[src/rtl/pc_gen_pkg.sv]
// pc_gen_pkg: shared defaults and PC action encoding for the fetch PC generator
package pc_gen_pkg;
  localparam int XLEN_DEFAULT = 32;
  localparam logic [31:0] RESET_VECTOR_DEFAULT = 32'h0000_0000;
  localparam int ILEN_BYTES = 4;
  typedef enum logic [2:0] {
    ACT_HOLD,
    ACT_NEXT,
    ACT_JUMP,
    ACT_RET,
    ACT_TRAP,
    ACT_FAULT
  } pc_act_e;
endpackage

[src/rtl/pc_ras.sv]
// pc_ras: circular return-address stack; top points at the newest entry, full pushes overwrite the oldest
module pc_ras
  import pc_gen_pkg::*;
#(
  parameter int XLEN  = XLEN_DEFAULT,
  parameter int DEPTH = 4
) (
  input  logic            i_clk,
  input  logic            i_rst_n,
  input  logic            push,
  input  logic            pop,
  input  logic [XLEN-1:0] push_data,
  output logic [XLEN-1:0] top_data,
  output logic            empty,
  output logic            full
);
  localparam int AW = $clog2(DEPTH);
  localparam int CW = $clog2(DEPTH + 1);
  logic [XLEN-1:0] mem [DEPTH];
  logic [AW-1:0]   top;
  logic [CW-1:0]   count;
  assign top_data = mem[top];
  assign empty    = count == '0;
  assign full     = count == CW'(DEPTH);
  always_ff @(posedge i_clk) begin
    if (push) mem[top + 1'b1] <= push_data;
  end
  always_ff @(posedge i_clk) begin
    if (!i_rst_n) begin
      top   <= '0;
      count <= '0;
    end else if (push) begin
      top   <= top + 1'b1;
      count <= full ? count : count + 1'b1;
    end else if (pop && !empty) begin
      top   <= top - 1'b1;
      count <= count - 1'b1;
    end
  end
endmodule

[src/rtl/pc_gen.sv]
// pc_gen: fetch program counter with trap/stall/ret/jump/next priority, misaligned-target
// rejection and a return-address stack resolving ret targets
module pc_gen
  import pc_gen_pkg::*;
#(
  parameter int               XLEN         = XLEN_DEFAULT,
  parameter logic [XLEN-1:0]  RESET_VECTOR = XLEN'(RESET_VECTOR_DEFAULT),
  parameter int               RAS_DEPTH    = 4
) (
  input  logic            i_clk,
  input  logic            i_rst_n,
  input  logic            i_stall,
  input  logic            i_nextPC_DV,
  input  logic            i_jump_DV,
  input  logic [XLEN-1:0] i_jump_address,
  input  logic            i_call_DV,
  input  logic            i_ret_DV,
  input  logic            i_trap_DV,
  input  logic [XLEN-1:0] i_trap_vector,
  output logic [XLEN-1:0] o_PC,
  output logic [XLEN-1:0] o_PC_plus4,
  output logic            o_misaligned,
  output logic [XLEN-1:0] o_bad_addr,
  output logic            o_ras_empty,
  output logic            o_ras_full
);
  pc_act_e         act;
  logic            jump_mis, push, pop;
  logic [XLEN-1:0] pc_d, ras_top;
  assign o_PC_plus4 = o_PC + XLEN'(ILEN_BYTES);
  assign jump_mis   = |i_jump_address[1:0];
  // An empty-stack ret degrades to a plain jump, sharing the alignment rule
  always_comb begin
    act  = i_trap_DV ? ACT_TRAP :
           i_stall ? ACT_HOLD :
           (i_ret_DV && !o_ras_empty) ? ACT_RET :
           (i_ret_DV || i_jump_DV) ? (jump_mis ? ACT_FAULT : ACT_JUMP) :
           i_nextPC_DV ? ACT_NEXT : ACT_HOLD;
    push = act == ACT_JUMP && i_call_DV && !i_ret_DV;
    pop  = act == ACT_RET;
    pc_d = act == ACT_TRAP ? (i_trap_vector & ~XLEN'(3)) :
           act == ACT_RET ? ras_top :
           act == ACT_JUMP ? i_jump_address :
           act == ACT_NEXT ? o_PC_plus4 : o_PC;
  end
  always_ff @(posedge i_clk) begin
    if (!i_rst_n) begin
      o_PC         <= RESET_VECTOR;
      o_misaligned <= 1'b0;
      o_bad_addr   <= '0;
    end else begin
      o_PC         <= pc_d;
      o_misaligned <= act == ACT_FAULT;
      if (act == ACT_FAULT) o_bad_addr <= i_jump_address;
    end
  end
  pc_ras #(.XLEN(XLEN), .DEPTH(RAS_DEPTH)) u_ras (
    .i_clk     (i_clk),
    .i_rst_n   (i_rst_n),
    .push      (push),
    .pop       (pop),
    .push_data (o_PC_plus4),
    .top_data  (ras_top),
    .empty     (o_ras_empty),
    .full      (o_ras_full)
  );
endmodule

[config.mk]
export PLATFORM = ihp-sg13g2
export DESIGN_NAME = pc_gen
export DESIGN_NICKNAME = d
export VERILOG_FILES = /design/src/rtl/pc_gen_pkg.sv /design/src/rtl/pc_ras.sv /design/src/rtl/pc_gen.sv
export SDC_FILE = /design/constraint.sdc
export NUM_CORES = 1
export LEC_CHECK = 0
export BUFFER_PORTS_ARGS = -buffer_cell sg13g2_buf_1
export CAP_MARGIN = 10
export CORE_MARGIN = 30
export CORE_UTILIZATION = 50
export CTS_CLUSTER_DIAMETER = 30
export DETAILED_ROUTE_END_ITERATION = 12
export PLACE_DENSITY = 0.73
export RECOVER_POWER = 50
export SYNTH_ARGS = -nofsm -noshare
export SYNTH_HDL_FRONTEND = slang
export SYNTH_SLANG_ARGS = --single-unit
[constraint.sdc]
create_clock -name i_clk -period 1.6 [get_ports i_clk]
set_clock_uncertainty 0.1 [all_clocks]
set_input_delay 0.24 -clock i_clk [delete_from_list [all_inputs] [get_ports i_clk]]
set_output_delay 0.24 -clock i_clk [all_outputs]
set_load 0.02 [all_outputs]
* Word level (Yosys, flattened, before mapping)
Memory sizes are Yosys's and may differ from the RTL's. A register that Yosys moved wholly into a read port is not among the register bits. Index checks and enable logic that the tools add are counted.
Word-level totals: RAM bits 128, bits in latches 0, bits in read-only memories 0, memories 1, output and inout bits 99, register bits 70
Cells by class: $lt $le $gt $ge 0, shifts and indexed selects 0, add/sub/neg operators 5, mux-type cells 19, bitwise gates (word level) 1, eq/ne operators 7, div/mod/pow operators 0, $mul 0, reduce and logical (&&, ||, !) cells 14
Memories:
- u_ras.mem | words 4, bits a word 32, read ports 1, clocked after memory_dff 1, write ports 1, RTL line pc_ras.sv:19 | logic [XLEN-1:0] mem [DEPTH];
Operators with widths (number):
- $mux W32 | 4
- $add A32 B3 Y32 const B | 1
- $mux W3 | 8
- $eq A3 B3 Y1 const B | 3
- $mux W2 | 4
- $eq A3 B2 Y1 const B | 2
- $logic_and A1 B1 Y1 | 4
- $reduce_bool A4 Y1 | 1
- $reduce_or A2 Y1 | 2
- $add A3 B1 Y3 const B | 1
- $eq A3 B1 Y1 const B | 1
- $logic_not A3 Y1 | 1
- $mux W1 | 3
- $reduce_bool A3 Y1 | 1
- $sub A3 B1 Y3 const B | 1
- $add A2 B1 Y2 const B | 1
- $logic_not A1 Y1 | 2
- $ne A2 B2 Y1 const B | 1
- $reduce_and A2 Y1 | 1
- $reduce_bool A2 Y1 | 1
- $sub A2 B1 Y2 const B | 1
- $logic_or A1 B1 Y1 | 1
- $not A1 Y1 | 1

* Depth between registers and ports, before layout
Gate-level depths: netlist (run 1).
word-level depth 12, mapped depth 10, gate-level depth less buffers 7

* Cells and area by module
From an unflattened synthesis (run 1), not the netlist that was laid out.
Second synthesis, totals: cell total of the unflattened synthesis 925, area, all modules 19549.9 um2
By module, submodules not included:
- pc_ras | instances 1, cells each 358, area an instance 11000.7 um2
- pc_gen | instances 1, cells each 567, area an instance 8549.2 um2

* Worst setup path after synthesis (run 1)
OpenSTA, ideal clock, no wires.
path kind register to output, from register o_PC[3], to output port o_PC_plus4[26], slack -285 ps, path buffers 3, data required time 1260 ps, arrival 1545 ps, stages on the path, launching flop included 10, path through dfrbpq_1 buf_8 nand4_1 buf_2 nor4_2 and3_1 buf_8 nand3_1 xnor2_1 inv_1
On the way: word-level cells in the longest chain between the ends 1
Ends and longest elaborated chain:
- start, declared | RTL line pc_gen.sv:20 | output logic [XLEN-1:0] o_PC,
- start signal, assigned | RTL line pc_gen.sv:52 | o_PC <= pc_d;
- $add A32 B3 Y32 | RTL line pc_gen.sv:30 | assign o_PC_plus4 = o_PC + XLEN'(ILEN_BYTES);
- end, declared | RTL line pc_gen.sv:21 | output logic [XLEN-1:0] o_PC_plus4,
No other way between the ends.

* Worst setup path in the final report (run 1)
from register o_PC[5], to output port o_PC_plus4[24]
The elaborated chain is that of the path after synthesis.

==> results of run 1 <==
-- sequential cells by signal, summed over array words and instances, names as in the netlist, named ones only --
register      cells
o_PC             32
o_bad_addr       32
o_misaligned      1
u_ras.count       3
u_ras.mem       128
u_ras.top         2
-- per-stage QoR --
stage | utilization, % | power [W] | hold WS (ns)
4_1_cts | 68.09 | 0.01262 | 0.01477
6_report | 69.21 | 0.01268 | 0.03931
3_5_place_dp | 61.25 | 0.007993 | 0.1772
2_1_floorplan | - | 0.007618 | 0.1622
3_3_place_gp | 61.25 | 0.007979 | 0.1708
5_1_grt | 69.21 | 0.01298 | 0.02317
-- final cells by class --
type                            count  area share (%)
Clock buffer                       50           6.049
Clock inverter                      8          0.1743
Inverter                           47           1.147
Multi-Input combinational cell    662           30.77
Sequential cell                   200           39.28
Tie cell                          200           5.809
Timing Repair Buffer              440           16.77
-- worst max-delay path, cell delays in order, from the launching register on --
cell,delay [ns]
dfrbpq_2,0.19
nand4_1,0.20
buf_4,0.14
nor4_2,0.13
buf_2,0.14
and3_2,0.18
buf_2,0.10
nand2_2,0.06
xnor2_1,0.13
inv_2,0.05
buf_8,0.08
-- synthesized netlist by cell type, drive strengths merged --
cell type    n  area share, %
dfrbpq     200             53
o21ai      170            8.4
nand2      157            6.2
buf         81            3.6
mux2        72            7.1
and2        48            2.4
inv         47            1.4
mux4        32            6.7
a22oi       25            1.5
nor2        25           0.99
a21oi       23            1.2
xnor2       19            1.5
nand3       17           0.84
nand2b      15           0.74
nand4       13           0.77
xor2        12           0.95
nor3         6           0.30
nor4         6           0.42
a21o         4           0.28
a221oi       4           0.32
and3         4           0.28
or2          4           0.20
and4         2           0.16
nor2b        2          0.099
or3          1          0.069
or4          1          0.079
tiehi        1          0.040
-- where the power goes --
group / switching [W] / total (W) / internal, W
clock network: 0.00158 / 0.00457 / 0.00299
logic: 0.000612 / 0.00111 / 0.000502
registers: 0.0000557 / 0.00699 / 0.00694
total: 0.00225 / 0.0127 / 0.0104
-- repair_timing --
| action | CTS | global route |
|---|---|---|
| setup buffers | 68 | 37 |
| endpoints found under the hold margin | 4 | 0 |
| resized for setup | 92 | 62 |
| setup endpoints to repair | 95 | 172 |
| pin swaps | 41 | 37 |
| hold buffers | 4 | 0 |
-- final timing paths --
| check | from | end | slack, ns | depth (start not counted) |
|---|---|---|---|---|
| setup / recovery | o_PC[5] | o_PC_plus4[24] | -0.51 | 10 |
| hold / removal | i_trap_vector[15] | o_PC[15] | 0.04 | 3 |
| setup reg to reg | o_PC[5] | u_ras.mem[1][13] | -0.43 | 16 |
| hold reg to reg | u_ras.mem[1][4] | u_ras.mem[1][4] | 0.18 | 2 |
-- per-layer routing --
metal,track usage (%),vias up,part of all wire [%]
Metal1,-,4647,-
Metal2,23.78,4190,52
Metal3,14.52,287,43
Metal4,0.4994,0,5.1
Metal5,0,-,0
-- cells by family (layout without fill, tap and decap cells) --
group / count (synthesis) / count (layout) / share of synthesized area [%]
xor+xnor: 31 / 31 / 2.457
other cells: 1 / 200 / 0.03963
flops: 200 / 200 / 53.50
compound gates: 226 / 226 / 11.67
simple gates: 301 / 301 / 13.54
buf+inv: 128 / 545 / 5.003
mux: 104 / 104 / 13.79
==> results by group, run 1 <==
Layout
  • Final std cells w/o fill: between 1,500 and 2,000
  • Fill count: 1,645
  • Most frequent cells in the layout: buf_1 (302), tiehi (200), dfrbpq_1 (190), o21ai_1 (170), nand2_1 (149)
  • Area growth syn-to-layout: 36.44%
  • Nets: roughly 1,700
  • Register area: 0.009816 mm2
  • Final Cell Area: ~0.025 mm2
  • Area of the multi-input gates: 0.007689 mm2
  • Ant diodes: 0
  • Share of cells above drive strength 1: 14.37%
  • Commonest non-fill, non-tap cell in the layout: buf_1

Flow run
  • Max cap viols: 0

Global route
  • First-pass GRT wire length: ~67 mm
  • Grt ovf: 0
  • Initial antenna violation count: 0
  • Largest net degree at the start of global routing: 17
  • Vias in the first global route: 9,090
  • Gr usage total: 9.440%

Clock network
  • CTS root buffer: buf_8
  • H-tree lvl count: 5
  • Total CTS buffers: 49
  • Skew-Pair Late Insertion Delay: about 0.38 ns
  • Clock transition at path regs: 0.03 ns
  • CTS sink count: 200
  • TritonCTS clock tree: built
  • CTS max path bufs: 3

Floorplanning
  • Row cnt: 50
  • Initial cell density of the core: 50.72%
  • DIE AREA: around 0.063 mm2
  • Tap cells: 0
  • Ports: between 150 and 200
  • Chip Width: 251.4 um
  • Die span in y: between 200 and 300 um
  • Core Area: approximately 0.036 mm2

Drt
  • Average wire per standard cell: around 29 um
  • DRT iter0 DRCs: 645
  • Metal3 WL: roughly 20 mm
  • Drt via density: around 5.7
  • Detailed Route WL: 46.56 mm
  • Initial DRT Pass Iterations: 4
  • Post-route DRC: 0
  • Vias: between 9,000 and 10,000
  • Metal2 wire length: between 20 and 25 mm
  • Metal4 routed WL: between 2 and 2.5 mm
  • Routed Antenna Nets: 0

Place
  • DP Area: 0.02211 mm2
  • Place WS: -0.2085 ns
  • Inst Count DP: 1,474
  • Routability congestion estimate: 0.5840
  • DP HPWL: about 36 mm
  • Buffers on Ports: between 150 and 200

STA
  • RSZ-0062 raised after global routing: yes
  • Hold Vio Cnt, Final: 0
  • Tightest Pin Transition: roughly 0.36 ns
  • F_max: 0.4743 GHz
  • TNS Setup: -19.87 ns
  • Max-fanout violation count: 1
  • Max Slew Vio Count: 0
  • Slew margin rel.: roughly 86%
  • Min Tclk post-route: 2.109 ns
  • Final setup vio count: roughly 120
  • Post-route setup slack: -0.5085 ns
  • Period Utilization, post-route: 131.8%

Critical path
  • Crit path max fanout: 5
  • Worst setup SP type: register
  • Crit. End Element: output pin
  • CP Data Required Time: roughly 1.3 ns
  • Crit Path Category: reg2out
  • WP data arrival: between 1.5 and 2 ns

Status
  • Status: finished with violations
  • Failing checks: max-fanout violations, negative setup slack

Min path
  • Hold Path Class: in2reg

Synth
  • Post-synthesis register bit count: 200
  • Mapped Area: approximately 0.018 mm2
  • Synthesized instance count: around 990
  • Netlist cell types: 31
  • Syn Area/Cell: between 15 and 20 um2
  • Yosys warns: 1
  • Sequential element share of the synthesized area: between 50% and 60%

Power and ir drop
  • Worst VDD drop: just under 20,000 uV
  • Leak pwr: 874.3 nW
  • P per Cell Area: just over 500 mW/mm2
Power figures use the tool's default switching activity.
==> run 2, diff against run 1 <==
--- a/config.mk
+++ b/config.mk
@@ -11,7 +11,7 @@
 export CORE_UTILIZATION = 50
 export CTS_CLUSTER_DIAMETER = 30
 export DETAILED_ROUTE_END_ITERATION = 12
-export PLACE_DENSITY = 0.73
+export PLACE_DENSITY = 0.76
 export RECOVER_POWER = 50
 export SYNTH_ARGS = -nofsm -noshare
 export SYNTH_HDL_FRONTEND = slang
==> run 2 against run 1 <==
The flow still finishes with violations (max-fanout violations, negative setup slack). First-iteration DRC count fell by 18%. Flip-flop and latch count did not move. Sequential share of layout area rose by 0.82 points. Worst hold slack got worse by 0.012 ns. Core utilization fell by 1.5 points. Critical path type unchanged. Critical endpoint is now o_PC_plus4[18]. Largest cell class unchanged.
==> results by group, run 2 (synthesis gave the netlist of run 1 again) <==
Layout
  • Top reg by flops: u_ras.mem
  • Final Cell Area: 0.02445 mm2 (-2.1%)
  • Core Util, Final: 67.73% (-1.5 points)
  • Largest regs: u_ras.mem x128, o_PC x32, o_bad_addr x32
  • Most frequent cells in the layout: buf_1 (293), tiehi (200), dfrbpq_1 (195), o21ai_1 (170), nand2_1 (154)
  • Nets: 1,641 (-1.9%)
  • Commonest non-fill, non-tap cell in the layout: buf_1
  • Final std cells w/o fill: 1,575 (-2.0%)
  • Largest register FFs: 128 (unchanged)
  • Ant diodes: 0 (unchanged)
  • Share of cells above drive strength 1: 11.87% (-2.5 points)
  • Fill count: 1,674 (+1.8%)
  • Register area: 0.009807 mm2 (about the same)
  • Area of the multi-input gates: 0.007651 mm2 (-0.50%)
  • Area growth syn-to-layout: 33.52%

Drt
  • Average wire per standard cell: 28.67 um (-1.0%)
  • Top sig layer: Metal4
  • Post-route DRC: 0 (unchanged)
  • Routed Antenna Nets: 0 (unchanged)
  • DRT iter0 DRCs: 527 (-18%)
  • Metal3 WL: 19.29 mm (-3.3%)
  • Metal2 wire length: 23.89 mm (-1.5%)
  • Detailed Route WL: 45.15 mm (-3.0%)
  • Initial DRT Pass Iterations: 4 (unchanged)
  • Drt via density: 5.710 (+0.58%)
  • Metal4 routed WL: 1.978 mm (-17%)
  • Vias: 8,994 (-1.4%)

STA
  • Max Slew Vio Count: 0 (unchanged)
  • Hold Slack: 0.02713 ns (-0.01219 ns)
  • F_max: 0.4921 GHz (+3.8%)
  • Final setup vio count: 75 (-36%)
  • Period Utilization, post-route: 127.0% (-4.8 points)
  • Min Tclk post-route: 2.032 ns (-0.07652 ns)
  • Post-route setup slack: -0.4320 ns (+0.07652 ns)
  • Hold Vio Cnt, Final: 0 (unchanged)
  • RSZ-0062 raised after global routing: yes
  • Tightest Pin Transition: 0.3579 ns (-0.005303 ns)
  • Max-fanout violation count: 1 (unchanged)
  • Slew margin rel.: 85.73% (+0.21 points)

Global route
  • Vias in the first global route: 9,306 (+2.4%)
  • Initial antenna violation count: 0 (unchanged)
  • Grt ovf: 0 (unchanged)
  • First-pass GRT wire length: 66.73 mm (about the same)
  • Largest net degree at the start of global routing: 17 (unchanged)
  • Gr usage total: 9.359% (-0.081 points)

Place
  • Routability congestion estimate: 0.5813 (-0.46%)
  • DP Area: 0.02226 mm2 (+0.66%)
  • Buffers on Ports: 168 (unchanged)
  • DP HPWL: 35.25 mm (-0.78%)
  • Place WS: -0.1176 ns (+0.09097 ns)
  • Inst Count DP: 1,480 (+0.41%)

Clock network
  • H-tree lvl count: 5 (unchanged)
  • CTS root buffer: buf_8
  • TritonCTS clock tree: built
  • Skew-Pair Late Insertion Delay: 0.38 ns (about the same)
  • CTS sink count: 200 (unchanged)
  • Total CTS buffers: 49 (unchanged)
  • CTS max path bufs: 3 (unchanged)
  • Clock transition at path regs: 0.03 ns (about the same)

Critical path
  • Crit path max fanout: 7 (+2)
  • Crit. End Element: output pin
  • WP data arrival: 1.69 ns (-0.08 ns)
  • Worst setup SP type: register
  • Crit Path Category: reg2out
  • CP Data Required Time: 1.26 ns (about the same)

Power and ir drop
  • P per Cell Area: 514.7 mW/mm2 (+1.4%)
  • Worst VDD drop: 9464 uV (-52%)
  • Leak pwr: 896.8 nW (+2.6%)

Floorplanning
  • Initial cell density of the core: 50.72% (unchanged)
  • DIE AREA: 0.06319 mm2 (unchanged)
  • Ports: 171 (unchanged)
  • Chip Width: 251.4 um (unchanged)
  • Tap cells: 0 (unchanged)
  • Row cnt: 50 (unchanged)
  • Core Area: 0.03611 mm2 (unchanged)
  • Die span in y: 251.4 um (unchanged)

Flow run
  • Max cap viols: 0 (unchanged)

Status
  • Status: finished with violations
  • Failing checks: max-fanout violations, negative setup slack

Min path
  • Hold Path Class: in2reg
-- run 2: cell count changes in the layout (fill, tap and decap cells not counted), moves of 2 or more --
| cell | before | now |
|---|---|---|
| dfrbpq_2 | 10 | 5 |
| inv_2 | 17 | 10 |
| nand2_2 | 8 | 3 |
| buf_2 | 71 | 62 |
| buf_8 | 70 | 56 |
| nand2_1 | 149 | 154 |
| buf_1 | 302 | 293 |
| buf_4 | 26 | 24 |
| dfrbpq_1 | 190 | 195 |
| dlygate4sd3_1 | 4 | 6 |
| inv_1 | 38 | 45 |
-- run 2: worst paths after layout --
path | startpoint | to | slack [ns] | cells past startpoint
max reg2reg | o_PC[5] | o_PC[14] | -0.18 | 13
min reg2reg | u_ras.mem[0][14] | u_ras.mem[0][14] | 0.18 | 2
min | i_trap_vector[15] | o_PC[15] | 0.03 | 3
max | o_PC[5] | o_PC_plus4[18] | -0.43 | 8
-- run 2: area by class of cell --
type / count / share of cell area, %
inverters: 47 / 1.120
multi-input cells: 662 / 31.29
tie cells: 200 / 5.936
flip-flops and latches: 200 / 40.10
clock buffers: 49 / 6.151
repair buffers: 409 / 15.22
clock inverters: 8 / 0.1781
-- run 2: through the flow --
stage                     power (W)  setup TNS [ns]
after floorplan            0.007618         -0.9932
after global placement     0.007982          -1.625
after detailed placement   0.007997          -3.270
after CTS                   0.01256          -12.52
after global routing        0.01291          -25.71
final                       0.01259          -11.19
-- run 2: worst max-delay path, stage by stage, from the launching register on --
cell	delay (ns)
dfrbpq_1	0.18
nand4_1	0.18
buf_4	0.13
buf_1	0.16
nor4_2	0.20
buf_1	0.12
xnor2_1	0.16
inv_1	0.07
buf_1	0.12
-- run 2: report_power, final --
group	internal, W	total [W]	switching (W)
Clock	0.00298	0.00455	0.00156
Sequential	0.00694	0.00699	0.0000501
Combinational	0.000454	0.00105	0.000598
Total	0.0104	0.0126	0.00221
-- run 2: timing repair --
action | CTS | global route
endpoints found under the hold margin | 6 | 0
gates resized for setup | 49 | 32
endpoints found under the setup margin | 96 | 179
hold buffers | 6 | 0
setup buffers | 26 | 20
pin swaps | 30 | 19
-- run 2: metal layers --
metal / GRT usage [%] / vias to the layer above
Metal1: - / 4583
Metal2: 23.62 / 4136
Metal3: 14.37 / 275
Metal4: 0.4786 / 0
Metal5: 0 / -
==> run 3, diff against run 2 <==
--- a/config.mk
+++ b/config.mk
@@ -7,12 +7,13 @@
 export LEC_CHECK = 0
 export BUFFER_PORTS_ARGS = -buffer_cell sg13g2_buf_1
 export CAP_MARGIN = 10
-export CORE_MARGIN = 30
-export CORE_UTILIZATION = 50
+export CORE_MARGIN = 20
+export CORE_UTILIZATION = 46
 export CTS_CLUSTER_DIAMETER = 30
 export DETAILED_ROUTE_END_ITERATION = 12
-export PLACE_DENSITY = 0.76
+export PLACE_DENSITY = 0.71
 export RECOVER_POWER = 50
+export SKIP_LAST_GASP = 1
 export SYNTH_ARGS = -nofsm -noshare
 export SYNTH_HDL_FRONTEND = slang
 export SYNTH_SLANG_ARGS = --single-unit
==> run 3 against run 2 <==
The run still ends with max-fanout violations, negative setup slack unresolved. Via count down 1.9%. First-iteration DRC count shrank 11%. Global-route usage grew 0.53 points. Worst hold slack got worse by 0.015 ns. Die area is 9.2% lower. Sequential power barely moved. Total power rose by 0.16%. Count of clock-buffer cells in the layout rose by 2. Critical path type unchanged. Largest power group unchanged.
==> results by group, run 3 (synthesis gave the netlist of run 1 again) <==
Status
  • Failing checks: max-fanout violations, negative setup slack
  • Status: finished with violations

Floorplanning
  • DIE AREA: 0.05738 mm2 (-9.2%)
  • Die span in y: 239.5 um (-4.7%)
  • Initial cell density of the core: 46.77% (-3.9 points)
  • Tap cells: 0 (unchanged)
  • Row cnt: 52 (+4.0%)
  • Chip Width: 239.5 um (-4.7%)
  • Core Area: 0.03915 mm2 (+8.4%)
  • Ports: 171 (unchanged)

Drt
  • DRT iter0 DRCs: 469 (-11%)
  • Drt via density: 5.603 (-1.9%)
  • Post-route DRC: 0 (unchanged)
  • Detailed Route WL: 43.93 mm (-2.7%)
  • Vias: 8,825 (-1.9%)
  • Routed Antenna Nets: 0 (unchanged)
  • Average wire per standard cell: 27.89 um (-2.7%)
  • Initial DRT Pass Iterations: 4 (unchanged)

Layout
  • Core Util, Final: 63.11% (-4.6 points)
  • Area of the multi-input gates: 0.007686 mm2 (+0.45%)
  • Top reg by flops: u_ras.mem
  • Ant diodes: 0 (unchanged)
  • Largest register FFs: 128 (unchanged)
  • Register area: 0.009812 mm2 (about the same)
  • Nets: 1,639 (-0.12%)
  • Commonest non-fill, non-tap cell in the layout: buf_1
  • Fill count: 1,959 (+17%)
  • Most frequent cells in the layout: buf_1 (281), tiehi (200), dfrbpq_1 (192), o21ai_1 (170), nand2_1 (150)
  • Largest regs: u_ras.mem x128, o_PC x32, o_bad_addr x32
  • Area growth syn-to-layout: 34.93%
  • Final Cell Area: 0.02471 mm2 (+1.1%)
  • Share of cells above drive strength 1: 13.52% (+1.7 points)

Power and ir drop
  • Leak pwr: 1068 nW (+19%)
  • Total power: 0.01261 W (+0.16%)
  • P per Cell Area: 510.2 mW/mm2 (-0.88%)
  • Worst VDD drop: 10,420 uV (+10%)

STA
  • Max-fanout violation count: 1 (unchanged)
  • Max Slew Vio Count: 0 (unchanged)
  • Hold Vio Cnt, Final: 0 (unchanged)
  • Min Tclk post-route: 2.094 ns (+0.06158 ns)
  • Tightest Pin Transition: 0.3942 ns (+0.03634 ns)
  • Final setup vio count: 102 (+36%)
  • F_max: 0.4777 GHz (-2.9%)
  • TNS Setup: -12.11 ns (-0.9166 ns)
  • Post-route setup slack: -0.4936 ns (-0.06158 ns)
  • Slew margin rel.: 84.28% (-1.4 points)
  • RSZ-0062 raised after global routing: yes
  • Period Utilization, post-route: 130.8% (+3.8 points)

Critical path
  • Crit. End Element: output pin
  • RR Endpoint: o_PC[21]
  • Worst Reg2Reg Path Length in Cells: 13 (unchanged)
  • Crit path max fanout: 5 (-2)
  • Crit Path Category: reg2out
  • WP data arrival: 1.75 ns (+0.06 ns)
  • Worst setup SP type: register
  • Worst R2R Setup Slack: -0.20 ns (-0.02 ns)
  • Reg-to-Reg Start: o_PC[5]
  • CP Data Required Time: 1.26 ns (about the same)

Global route
  • First-pass GRT wire length: 65.33 mm (-2.1%)
  • Gr usage total: 9.887% (+0.53 points)
  • Largest net degree at the start of global routing: 17 (unchanged)
  • Vias in the first global route: 9,006 (-3.2%)
  • Initial antenna violation count: 0 (unchanged)
  • Grt ovf: 0 (unchanged)

Place
  • Buffers on Ports: 168 (unchanged)
  • DP Area: 0.02214 mm2 (-0.56%)
  • Routability congestion estimate: 0.5621 (-3.3%)
  • DP HPWL: 33.37 mm (-5.3%)

Min path
  • Hold Path Class: in2reg
  • Hold Path Cell Cnt: 3 (unchanged)
  • Hold wc startpoint: i_trap_vector[15]
  • WHS Endpoint: o_PC[15]

Clock network
  • Skew-Pair Late Insertion Delay: 0.37 ns (about the same)
  • Total CTS buffers: 49 (unchanged)
  • CTS root buffer: buf_8
  • CTS sink count: 200 (unchanged)
  • TritonCTS clock tree: built
  • CTS max path bufs: 3 (unchanged)
  • Clock transition at path regs: 0.03 ns (about the same)
  • H-tree lvl count: 5 (unchanged)

Flow run
  • Max cap viols: 0 (unchanged)
## run 3: cell types whose count changed in the layout (fill, tap and decap cells not counted), moves of 2 or more
| cell | change |
|---|---|
| buf_1 | -12 |
| buf_8 | +12 |
| nand2_1 | -4 |
| nand2_2 | +4 |
| dlygate4sd3_1 | -2 |
| dfrbpq_1 | -3 |
| dfrbpq_2 | +3 |
| inv_1 | -3 |
| inv_2 | +3 |
| buf_2 | +2 |
## run 3: worst max path at each step
| stage | startpoint | endpoint | slack (ns) | cells past startpoint |
|---|---|---|---|---|
| floorplan | o_PC[3] | o_PC_plus4[26] | -0.16 | 9 |
| detailed placement | o_PC[13] | o_PC[21] | -0.16 | 10 |
| global route | o_PC[10] | o_PC_plus4[26] | -0.61 | 9 |
| CTS | o_PC[12] | o_PC_plus4[21] | -0.51 | 10 |
| global placement | o_PC[10] | o_PC[17] | -0.17 | 10 |
| finish | o_PC[5] | o_PC_plus4[24] | -0.49 | 10 |
## run 3: worst max-delay path: stages (launching register included)
cell and delay, ns:
dfrbpq_2 0.19, nand4_1 0.11, buf_2 0.11, nor4_2 0.24
buf_8 0.14, and3_2 0.18, buf_2 0.10, nand2_2 0.05
xnor2_1 0.12, inv_2 0.05, buf_8 0.08
## run 3: final cells by class
cell class / instances / share of cell area [%]
clock buffer: 51 / 6.145
timing repair buffer: 407 / 15.87
tie: 200 / 5.874
clock inverter: 8 / 0.1762
inverter: 47 / 1.131
multi-input combinational: 662 / 31.10
sequential: 200 / 39.71
## run 3: stage by stage
stage               std cells  hold slack (ns)  setup slack [ns]
floorplan                1190           0.1622           -0.1585
global placement         1469           0.1711           -0.1711
detailed placement       1471           0.1753           -0.1624
CTS                      1556         0.004852           -0.5143
global route             1575         0.004837           -0.6139
finish                   1575          0.01222           -0.4936
## run 3: layer usage
metal	track usage, %	wire [um]	up-vias
Metal1	-	-	4567
Metal2	23.93	22280	4029
Metal3	16.20	19950	229
Metal4	0.2569	1703	0
Metal5	0	0	-
## run 3: what timing repair did
item,4_1_cts,5_1_grt
setup endpoints to repair,96,131
pin swaps,33,44
gates resized for setup,82,47
setup buffers,43,34
hold buffers,4,0
endpoints found under the hold margin,4,0
## run 3: report_power, final
group          switching [W]  internal [W]  total (W)
logic               0.000595      0.000468    0.00106
clock network        0.00156       0.00300    0.00456
registers          0.0000521       0.00694    0.00699
